[src/rtl/id_exe_stage_pkg.sv]
// Shared encodings for the ID->EXE stage of the 5-stage MIPS core.
// Forwarding selects, operand-source selects, ALU operations and
// write-back source encodings are defined once here and imported
// by every file that needs them.
package id_exe_stage_pkg;

  // Operand forwarding select (exe_fwd_a_ctrl / exe_fwd_b_ctrl)
  typedef enum logic [1:0] {
    FWD_NO      = 2'd0,  // register-file read data from ID
    FWD_ALU_EXE = 2'd1,  // ALU result of the instruction now in EXE
    FWD_ALU_MEM = 2'd2,  // ALU result held in MEM
    FWD_MEM     = 2'd3   // load data returned in MEM
  } fwd_sel_e;

  // ALU operand A source
  localparam logic [1:0] EXE_A_RS   = 2'd0;
  localparam logic [1:0] EXE_A_PC   = 2'd1;
  localparam logic [1:0] EXE_A_ZERO = 2'd2;

  // ALU operand B source
  localparam logic [1:0] EXE_B_RT   = 2'd0;
  localparam logic [1:0] EXE_B_IMM  = 2'd1;
  localparam logic [1:0] EXE_B_FOUR = 2'd2;

  // ALU operation
  localparam logic [3:0] EXE_ALU_ADD = 4'd0;
  localparam logic [3:0] EXE_ALU_SUB = 4'd1;
  localparam logic [3:0] EXE_ALU_AND = 4'd2;
  localparam logic [3:0] EXE_ALU_OR  = 4'd3;
  localparam logic [3:0] EXE_ALU_XOR = 4'd4;
  localparam logic [3:0] EXE_ALU_NOR = 4'd5;
  localparam logic [3:0] EXE_ALU_SLT = 4'd6;
  localparam logic [3:0] EXE_ALU_SLL = 4'd7;
  localparam logic [3:0] EXE_ALU_SRL = 4'd8;
  localparam logic [3:0] EXE_ALU_SRA = 4'd9;
  localparam logic [3:0] EXE_ALU_LUI = 4'd10;

  // Write-back data source
  localparam logic WB_DATA_ALU = 1'b0;
  localparam logic WB_DATA_MEM = 1'b1;

endpackage

[src/rtl/id_exe_stage_fwd_mux.sv]
// 4:1 operand forwarding mux placed in front of the ID->EXE register.
// Ports:
//   sel          in  2       forwarding select (fwd_sel_e encoding)
//   id_data      in  DATA_W  register-file read data
//   alu_out_exe  in  DATA_W  ALU result in EXE
//   alu_out_mem  in  DATA_W  ALU result in MEM
//   mem_dout_mem in  DATA_W  load data in MEM
//   dout         out DATA_W  selected operand
module id_exe_stage_fwd_mux
  import id_exe_stage_pkg::*;
#(
  parameter int unsigned DATA_W = 32
) (
  input  logic [1:0]        sel,
  input  logic [DATA_W-1:0] id_data,
  input  logic [DATA_W-1:0] alu_out_exe,
  input  logic [DATA_W-1:0] alu_out_mem,
  input  logic [DATA_W-1:0] mem_dout_mem,
  output logic [DATA_W-1:0] dout
);

  always_comb begin
    dout = id_data;
    case (fwd_sel_e'(sel))
      FWD_NO:      dout = id_data;
      FWD_ALU_EXE: dout = alu_out_exe;
      FWD_ALU_MEM: dout = alu_out_mem;
      FWD_MEM:     dout = mem_dout_mem;
      default:     dout = id_data;
    endcase
  end

endmodule

[src/rtl/id_exe_stage.sv]
// ID->EXE pipeline register of the 5-stage MIPS core.
// Executes the controller's exe_rst (flush to bubble) / exe_en (capture)
// commands, applies operand forwarding in front of the register, and
// returns registered EXE-stage feedback for hazard detection.
// Ports:
//   clk, rst (async, active-high)
//   exe_rst, exe_en           flush / enable commands (flush wins)
//   id_*, id_ctrl_*           ID-stage instruction fields and control
//   exe_fwd_a/b_ctrl          forwarding selects for rs / rt
//   alu_out_exe, alu_out_mem, mem_dout_mem   forwarding sources
//   exe_*                     registered copies of the ID fields
//   exe_valid                 EXE holds a real instruction
//   regw_addr_exe, wb_wen_exe, wb_data_src_exe, is_branch_exe  feedback
//   perf_issued, perf_bubbles counters
// Build option: define EXE_PERF_CNT_EN to implement the saturating
// performance counters; otherwise they read 0 and have no flops.
module id_exe_stage
  import id_exe_stage_pkg::*;
#(
  parameter int unsigned DATA_W     = 32,
  parameter int unsigned REG_ADDR_W = 5
) (
  input  logic                  clk,
  input  logic                  rst,
  input  logic                  exe_rst,
  input  logic                  exe_en,
  input  logic                  id_valid,
  input  logic [DATA_W-1:0]     id_pc,
  input  logic [DATA_W-1:0]     id_inst,
  input  logic [DATA_W-1:0]     id_data_rs,
  input  logic [DATA_W-1:0]     id_data_rt,
  input  logic [DATA_W-1:0]     id_imm,
  input  logic [REG_ADDR_W-1:0] id_regw_addr,
  input  logic [1:0]            id_ctrl_exe_a_src,
  input  logic [1:0]            id_ctrl_exe_b_src,
  input  logic [3:0]            id_ctrl_exe_alu_oper,
  input  logic                  id_ctrl_mem_ren,
  input  logic                  id_ctrl_mem_wen,
  input  logic                  id_ctrl_wb_data_src,
  input  logic                  id_ctrl_wb_wen,
  input  logic                  id_ctrl_is_branch,
  input  logic                  id_ctrl_fwd_m,
  input  logic [1:0]            exe_fwd_a_ctrl,
  input  logic [1:0]            exe_fwd_b_ctrl,
  input  logic [DATA_W-1:0]     alu_out_exe,
  input  logic [DATA_W-1:0]     alu_out_mem,
  input  logic [DATA_W-1:0]     mem_dout_mem,
  output logic [DATA_W-1:0]     exe_pc,
  output logic [DATA_W-1:0]     exe_inst,
  output logic [DATA_W-1:0]     exe_data_rs,
  output logic [DATA_W-1:0]     exe_data_rt,
  output logic [DATA_W-1:0]     exe_imm,
  output logic [REG_ADDR_W-1:0] exe_regw_addr,
  output logic [1:0]            exe_a_src,
  output logic [1:0]            exe_b_src,
  output logic [3:0]            exe_alu_oper,
  output logic                  exe_mem_ren,
  output logic                  exe_mem_wen,
  output logic                  exe_wb_data_src,
  output logic                  exe_wb_wen,
  output logic                  exe_is_branch,
  output logic                  exe_fwd_m,
  output logic                  exe_valid,
  output logic [REG_ADDR_W-1:0] regw_addr_exe,
  output logic                  wb_wen_exe,
  output logic                  wb_data_src_exe,
  output logic                  is_branch_exe,
  output logic [31:0]           perf_issued,
  output logic [31:0]           perf_bubbles
);

  typedef struct packed {
    logic                  valid;
    logic [DATA_W-1:0]     pc;
    logic [DATA_W-1:0]     inst;
    logic [DATA_W-1:0]     data_rs;
    logic [DATA_W-1:0]     data_rt;
    logic [DATA_W-1:0]     imm;
    logic [REG_ADDR_W-1:0] regw_addr;
    logic [1:0]            a_src;
    logic [1:0]            b_src;
    logic [3:0]            alu_oper;
    logic                  mem_ren;
    logic                  mem_wen;
    logic                  wb_data_src;
    logic                  wb_wen;
    logic                  is_branch;
    logic                  fwd_m;
  } stage_t;

  stage_t            stage_d, stage_q;
  logic [DATA_W-1:0] fwd_rs, fwd_rt;

  id_exe_stage_fwd_mux #(.DATA_W(DATA_W)) u_fwd_mux_rs (
    .sel          (exe_fwd_a_ctrl),
    .id_data      (id_data_rs),
    .alu_out_exe  (alu_out_exe),
    .alu_out_mem  (alu_out_mem),
    .mem_dout_mem (mem_dout_mem),
    .dout         (fwd_rs)
  );

  id_exe_stage_fwd_mux #(.DATA_W(DATA_W)) u_fwd_mux_rt (
    .sel          (exe_fwd_b_ctrl),
    .id_data      (id_data_rt),
    .alu_out_exe  (alu_out_exe),
    .alu_out_mem  (alu_out_mem),
    .mem_dout_mem (mem_dout_mem),
    .dout         (fwd_rt)
  );

  // Flush beats enable; a bubble is the all-zero record (inst 0 = NOP).
  always_comb begin
    stage_d = stage_q;
    if (exe_rst) begin
      stage_d = '0;
    end else if (exe_en) begin
      stage_d.valid       = id_valid;
      stage_d.pc          = id_pc;
      stage_d.inst        = id_inst;
      stage_d.data_rs     = fwd_rs;
      stage_d.data_rt     = fwd_rt;
      stage_d.imm         = id_imm;
      stage_d.regw_addr   = id_regw_addr;
      stage_d.a_src       = id_ctrl_exe_a_src;
      stage_d.b_src       = id_ctrl_exe_b_src;
      stage_d.alu_oper    = id_ctrl_exe_alu_oper;
      stage_d.wb_data_src = id_ctrl_wb_data_src;
      stage_d.fwd_m       = id_ctrl_fwd_m;
      // Side-effecting controls are suppressed for a non-valid slot.
      stage_d.mem_ren     = id_ctrl_mem_ren   & id_valid;
      stage_d.mem_wen     = id_ctrl_mem_wen   & id_valid;
      stage_d.wb_wen      = id_ctrl_wb_wen    & id_valid;
      stage_d.is_branch   = id_ctrl_is_branch & id_valid;
    end
  end

  always_ff @(posedge clk or posedge rst) begin
    if (rst) stage_q <= '0;
    else     stage_q <= stage_d;
  end

  assign exe_valid       = stage_q.valid;
  assign exe_pc          = stage_q.pc;
  assign exe_inst        = stage_q.inst;
  assign exe_data_rs     = stage_q.data_rs;
  assign exe_data_rt     = stage_q.data_rt;
  assign exe_imm         = stage_q.imm;
  assign exe_regw_addr   = stage_q.regw_addr;
  assign exe_a_src       = stage_q.a_src;
  assign exe_b_src       = stage_q.b_src;
  assign exe_alu_oper    = stage_q.alu_oper;
  assign exe_mem_ren     = stage_q.mem_ren;
  assign exe_mem_wen     = stage_q.mem_wen;
  assign exe_wb_data_src = stage_q.wb_data_src;
  assign exe_wb_wen      = stage_q.wb_wen;
  assign exe_is_branch   = stage_q.is_branch;
  assign exe_fwd_m       = stage_q.fwd_m;

  assign regw_addr_exe   = stage_q.regw_addr;
  assign wb_data_src_exe = stage_q.wb_data_src;
  assign wb_wen_exe      = stage_q.wb_wen    & stage_q.valid;
  assign is_branch_exe   = stage_q.is_branch & stage_q.valid;

`ifdef EXE_PERF_CNT_EN
  logic [31:0] perf_issued_d, perf_issued_q;
  logic [31:0] perf_bubbles_d, perf_bubbles_q;

  always_comb begin
    perf_issued_d  = perf_issued_q;
    perf_bubbles_d = perf_bubbles_q;
    if (exe_rst) begin
      if (perf_bubbles_q != '1) perf_bubbles_d = perf_bubbles_q + 32'd1;
    end else if (exe_en && id_valid) begin
      if (perf_issued_q != '1) perf_issued_d = perf_issued_q + 32'd1;
    end
  end

  always_ff @(posedge clk or posedge rst) begin
    if (rst) begin
      perf_issued_q  <= '0;
      perf_bubbles_q <= '0;
    end else begin
      perf_issued_q  <= perf_issued_d;
      perf_bubbles_q <= perf_bubbles_d;
    end
  end

  assign perf_issued  = perf_issued_q;
  assign perf_bubbles = perf_bubbles_q;
`else
  assign perf_issued  = '0;
  assign perf_bubbles = '0;
`endif

endmodule

[config.mk]
export PLATFORM = ihp-sg13g2
export DESIGN_NAME = id_exe_stage
export DESIGN_NICKNAME = d
export VERILOG_FILES = /design/src/rtl/id_exe_stage_pkg.sv /design/src/rtl/id_exe_stage_fwd_mux.sv /design/src/rtl/id_exe_stage.sv
export SDC_FILE = /design/constraint.sdc
export NUM_CORES = 1
export LEC_CHECK = 0
export ABC_AREA = 0
export BUFFER_PORTS_ARGS = -buffer_cell sg13g2_buf_2
export CORE_MARGIN = 30
export CORE_UTILIZATION = 39
export CTS_CLUSTER_SIZE = 4
export DETAILED_ROUTE_END_ITERATION = 6
export PLACE_DENSITY = 0.64
export SLEW_MARGIN = 10
export SYNTH_ARGS = -nofsm -noshare
export SYNTH_HDL_FRONTEND = slang
export SYNTH_SLANG_ARGS = --single-unit
[constraint.sdc]
create_clock -name clk -period 5 [get_ports clk]
set_clock_uncertainty 0.2 [all_clocks]
set_input_delay 1 -clock clk [delete_from_list [all_inputs] [get_ports clk]]
set_output_delay 1 -clock clk [all_outputs]
set_load 0.005 [all_outputs]
# [After elaboration in Yosys (flattened, before gate mapping)]
# Index checks and enable logic that the tools add are counted.
[totals] register_bits=180 latch_bits=0 ramBits=0 mem_bits_ro=0 in_bits=284 out_inout_bits=252 word_cells=35 n_memories=0
[op_classes] n_addsub=0 multipliers=0 n_div=0 n_lt_le_gt_ge=0 eq_ne=6 shift=0 muxes=4 bitwise=6 n_reduce_logical=3
[ops] op="$mux W180" count=2
[ops] op="$pmux W32 S4" count=2
[ops] op="$eq A2 B2 Y1 const B" count=4
[ops] op="$and A1 B1 Y1" count=6
[ops] op="$eq A2 B1 Y1 const B" count=2
[ops] op="$logic_not A2 Y1" count=2
[ops] op="$reduce_bool A2 Y1" count=1

# [Depth between registers and ports, before layout]
[logic_depth] word_depth=4 depth_mapped=6 ltp_nobuf=3

# [Hierarchy]
# Synthesis repeated with hierarchy kept, for this count alone.
[hier_totals] hier_cells=934 area_unflattened_um2=17995.2
[by_module_without_submodules] mod="id_exe_stage" instances=1 cells_per_inst=854 area_each_um2=15088.6 seq_area_each_um2=8818.0
[by_module_without_submodules] mod="id_exe_stage_fwd_mux" instances=2 cells_per_inst=40 area_each_um2=1453.3 seq_area_each_um2=0.0

# [Worst setup path before layout]
# OpenSTA, ideal clock, no wires.
[synth_timing] path_kind="input port to flip-flop" start="in exe_fwd_a_ctrl[1]" end="reg stage_q, in the netlist exe_data_rs[16]" setup_ns=0.122 arrival_ns=1.470 required_ns=4.678 slack_ns=3.208 cell_stages=5 n_path_buf=2 cell_sequence="buf_16 buf_16 mux4_1 a21oi_2 nor2_2"
[synth_between] elab_chain_len=4 word_cells_on_any_way=7 classes_between="3 x eq/ne; 3 x mux; 1 x reduce/logical"
[synth_rtl] element="start: declaration" line_no="id_exe_stage.sv:43" text="input logic [1:0] exe_fwd_a_ctrl,"
[synth_rtl] element="$eq A2 B2 Y1 (tied with other cells)" line_no="id_exe_stage_fwd_mux.sv:24" text="case (fwd_sel_e'(sel))"
[synth_rtl] element="$pmux W32 S4 *" line_no="id_exe_stage_fwd_mux.sv:24"
[synth_rtl] element="$mux W180 *" line_no="id_exe_stage.sv:117" text="end else if (exe_en) begin"
[synth_rtl] element="$mux W180 *" line_no="id_exe_stage.sv:115" text="if (exe_rst) begin"
[synth_rtl] element="end signal: assignment" line_no="id_exe_stage.sv:140" text="else stage_q <= stage_d;"
[synth_rtl] element="end: declaration" line_no="id_exe_stage.sv:91" text="stage_t stage_d, stage_q;"
# Every way passes the cells marked *; elsewhere a longest branch is shown, timed or not. The select of a mux whose other input is x is not followed.
# A chain may end at the register's enable or synchronous reset.

# [Worst setup path in the final report]
[layout_timing] start="in exe_fwd_b_ctrl[0]" end="reg stage_q, in the netlist exe_data_rt[21]"
[layout_between] elab_chain_len=4 word_cells_on_any_way=7 classes_between="3 x eq/ne; 3 x mux; 1 x reduce/logical"
[layout_rtl] element="start: declaration" line_no="id_exe_stage.sv:44" text="input logic [1:0] exe_fwd_b_ctrl,"
[layout_rtl] element="$eq A2 B2 Y1 (tied with other cells)" line_no="id_exe_stage_fwd_mux.sv:24"
[layout_rtl] element="$pmux W32 S4 *" line_no="id_exe_stage_fwd_mux.sv:24"
[layout_rtl] element="$mux W180 *" line_no="id_exe_stage.sv:117"
[layout_rtl] element="$mux W180 *" line_no="id_exe_stage.sv:115"
# Marks and branches as above.

==> results.txt <==
Post-layout net count -> 1787
Top cell type's share of synthesized area -> 47.9%
Largest cells by area after synthesis -> dfrbpq_1 48%, mux4_1 13%, a21oi_1 5.9%
CTS Sinks -> 180
Cell depth of the worst flop-to-flop path -> 3
CTS tree -> done
DIE AREA -> 76900 um2
DR vias -> 8350
H-Tree Level Count -> 5
# Max-Cap Violations -> 0
Register bit count reported by yosys -> 180
Run status -> finished with violations
Area leader, netlist -> dfrbpq_1
Dpl hpwl -> 46500 um
Site Rows -> 57
Routability cong. -> 0.655
Clock-pin slew on the worst setup and hold paths -> 0.03 ns
Max-fanout violation count -> 1
Critical Path Start Type -> input pin
Failing checks -> fanout limit
Clock insertion delay at the later pin of the skew report -> 0.37 ns
DRT Pass-1 Iters -> 4
Hold path start -> exe_mem_wen
Tot GR Track Use -> 8.93%
Worst-Margin Slew -> 0.407 ns
Final setup violation count -> 0
Wire length on Metal2 -> 26700 um
Tap Count -> 0
Rel. slew slack -> 83.8%
Worst hold path depth -> 2
First-pass GRT wire length -> 75000 um
Post-synthesis compound-gate area fraction -> 10.6%
N_diodes -> 0
Post-synthesis mux area share -> 13.3%
DR WL Metal3 -> 27000 um
Fin crit share -> 47.3%
Mapped cell area -> 18400 um2
XOR/XNOR share of the synthesized area -> 0%
Lkg Pwr -> 1600 nW
Simple-gate share of the synthesized area -> 17.3%
Number of global-route vias before repair -> 9137
Synth Warn # -> 1
DRC -> 0
Largest family of logic cells by synthesized area -> simple AND/OR/NAND/NOR gates
Fin. max-slew vios -> 0
Max IR drop VDD -> 3950 uV
Share of cells above drive strength 1 -> 42.4%
Antenna viol nets, final -> 0
DRT iter0 DRCs -> 259
Setup Buffers After CTS -> 0
Port Buf Inserts -> 471
Fmax achieved -> 0.423 GHz
Clock Tree Buf Depth -> 3
Power per cell area -> 167 nW/um2
Die height -> 277 um
Tmin final -> 2.36 ns
Vias per cell -> 5.52
Avg WL per Cell -> 36.0 um
Smallest hold slack -> 0.0999 ns
Metal4 WL -> 825 um
CP Capture Type -> flip-flop
RR Endpoint -> exe_data_rs[17]
Worst-path fanout max -> 8
Total grt overflow -> 0
RR Startpoint -> exe_data_rs[17]
Setup slack, reg-to-reg -> 4.26 ns
WL final -> 54500 um
RSZ-0062 raised after global routing -> no
Post-synthesis sequential area ratio -> 47.9%
Crit path DAT -> 2.41 ns
Crit path kind -> in -> reg
Largest net degree at the start of global routing -> 17
Starting Density -> 39.4%
Setup TNS -> 0 ns
Io pins -> 536
Core area -> 46700 um2
Die Width -> 277 um
Synth-to-layout area growth -> 28.6%
Worst Path Required -> 5.05 ns
Synth Instances -> 934
PostCTS Resize Cnt -> 0
Synthesized area per cell -> 19.7 um2
Root Driver -> buf_8
TritonCTS Buffers -> 49
Antenna violations before repair -> 0
Hold Crit Class -> reg -> reg
Hold path endpoint -> exe_mem_wen
Hold Buf Count CTS -> 0
Final Hold Vio Count -> 0
Yosys cell types -> 18
[sequential cells by signal (all words and copies together) (netlist names)]
register,cells
exe_wb_wen,1
exe_data_rs,32
exe_mem_ren,1
exe_mem_wen,1
exe_alu_oper,4
exe_wb_data_src,1
exe_pc,32
exe_is_branch,1
exe_regw_addr,5
exe_data_rt,32
exe_a_src,2
exe_inst,32
exe_imm,32
exe_b_src,2
exe_fwd_m,1
exe_valid,1
[placed cells by master (no fill, tap or decap)]
cell type | netlist | routed
buf_2 | 10 | 472
nor2b_1 | 64 | 64
nand3_1 | 4 | 4
nand2b_1 | 116 | 116
mux4_1 | 64 | 64
nor2_1 | 4 | 4
nor2_2 | 60 | 60
a21oi_1 | 120 | 120
buf_16 | 10 | 16
inv_1 | 1 | 13
tielo | 1 | 64
buf_8 | 25 | 33
dfrbpq_1 | 180 | 180
and2_1 | 2 | 2
nand2_1 | 112 | 112
a21oi_2 | 60 | 60
buf_1 | 84 | 129
[cell usage after synthesis]
library cell and instances:
tielo 1, a21oi_2 60, inv_1 1, nor2_1 4
mux4_1 64, buf_1 84, nor2_2 60, nor2b_1 64
and2_1 2, nand2_1 112, buf_2 10, buf_8 25
nand2b_1 116, buf_16 10, nand3_1 4, buf_4 17
dfrbpq_1 180, a21oi_1 120
[power breakdown]
group / switching (W) / total [W] / internal, W
Combinational: 0.000214 / 0.000447 / 0.000233
Sequential: 0.0000262 / 0.00207 / 0.00204
Clock: 0.000467 / 0.00142 / 0.000956
[metal layers]
metal	GRT usage (%)	part of all wire, %	up-vias
Metal4	0.179	1.5	0
Metal5	0	0	-
Metal1	-	-	4386
Metal3	15.9	49	79
Metal2	19.9	49	3885
[area by class of cell]
class / count / area (um2)
Multi-Input combinational cell: 606 / 7580
Sequential cell: 180 / 8820
Inverter: 1 / 5.44
Fill cell: 2706 / 23100
Clock buffer: 49 / 1500
Tie cell: 64 / 464
Timing Repair Buffer: 601 / 5220
Clock inverter: 12 / 65.3
[how the worst max path moves through the flow]
| stage | start | to |
|---|---|---|
| after floorplan | rst | exe_a_src[0] |
| after global placement | exe_fwd_b_ctrl[0] | exe_data_rt[25] |
| after detailed placement | exe_fwd_b_ctrl[0] | exe_data_rt[21] |
| after CTS | exe_fwd_b_ctrl[0] | exe_data_rt[21] |
| after global routing | exe_fwd_b_ctrl[0] | exe_data_rt[21] |
| final | exe_fwd_b_ctrl[0] | exe_data_rt[21] |
[cells by family (layout without fill, tap and decap cells)]
family	count (synthesis)	count (layout)
and+or+nand+nor	362	362
AOI/OAI and AO/OA	180	180
other	1	64
muxes	64	64
buffers and inverters	147	663
DFF	180	180
[worst max-delay path, stage by stage]
cell and delay [ns]:
buf_2 0.15, buf_1 0.37, buf_1 0.41, mux4_1 0.35, a21oi_2 0.09, nor2_2 0.03
[metrics by stage]
step | total power, W | cells | worst slack [ns] | area (um2) | util (%)
finish | 0.00394 | 1513 | 2.64 | 23700 | 50.6
global route | 0.00408 | 1513 | 2.61 | 23700 | 50.6
CTS | 0.00397 | 1513 | 2.65 | 23700 | 50.6
detailed placement | 0.00253 | 1452 | 2.26 | 22100 | 47.2
global placement | 0.00253 | 1452 | 2.29 | 22100 | 47.2
floorplan | 0.00238 | 997 | 0.535 | 18900 | -
No activity file was read; power rests on OpenSTA's default activity.
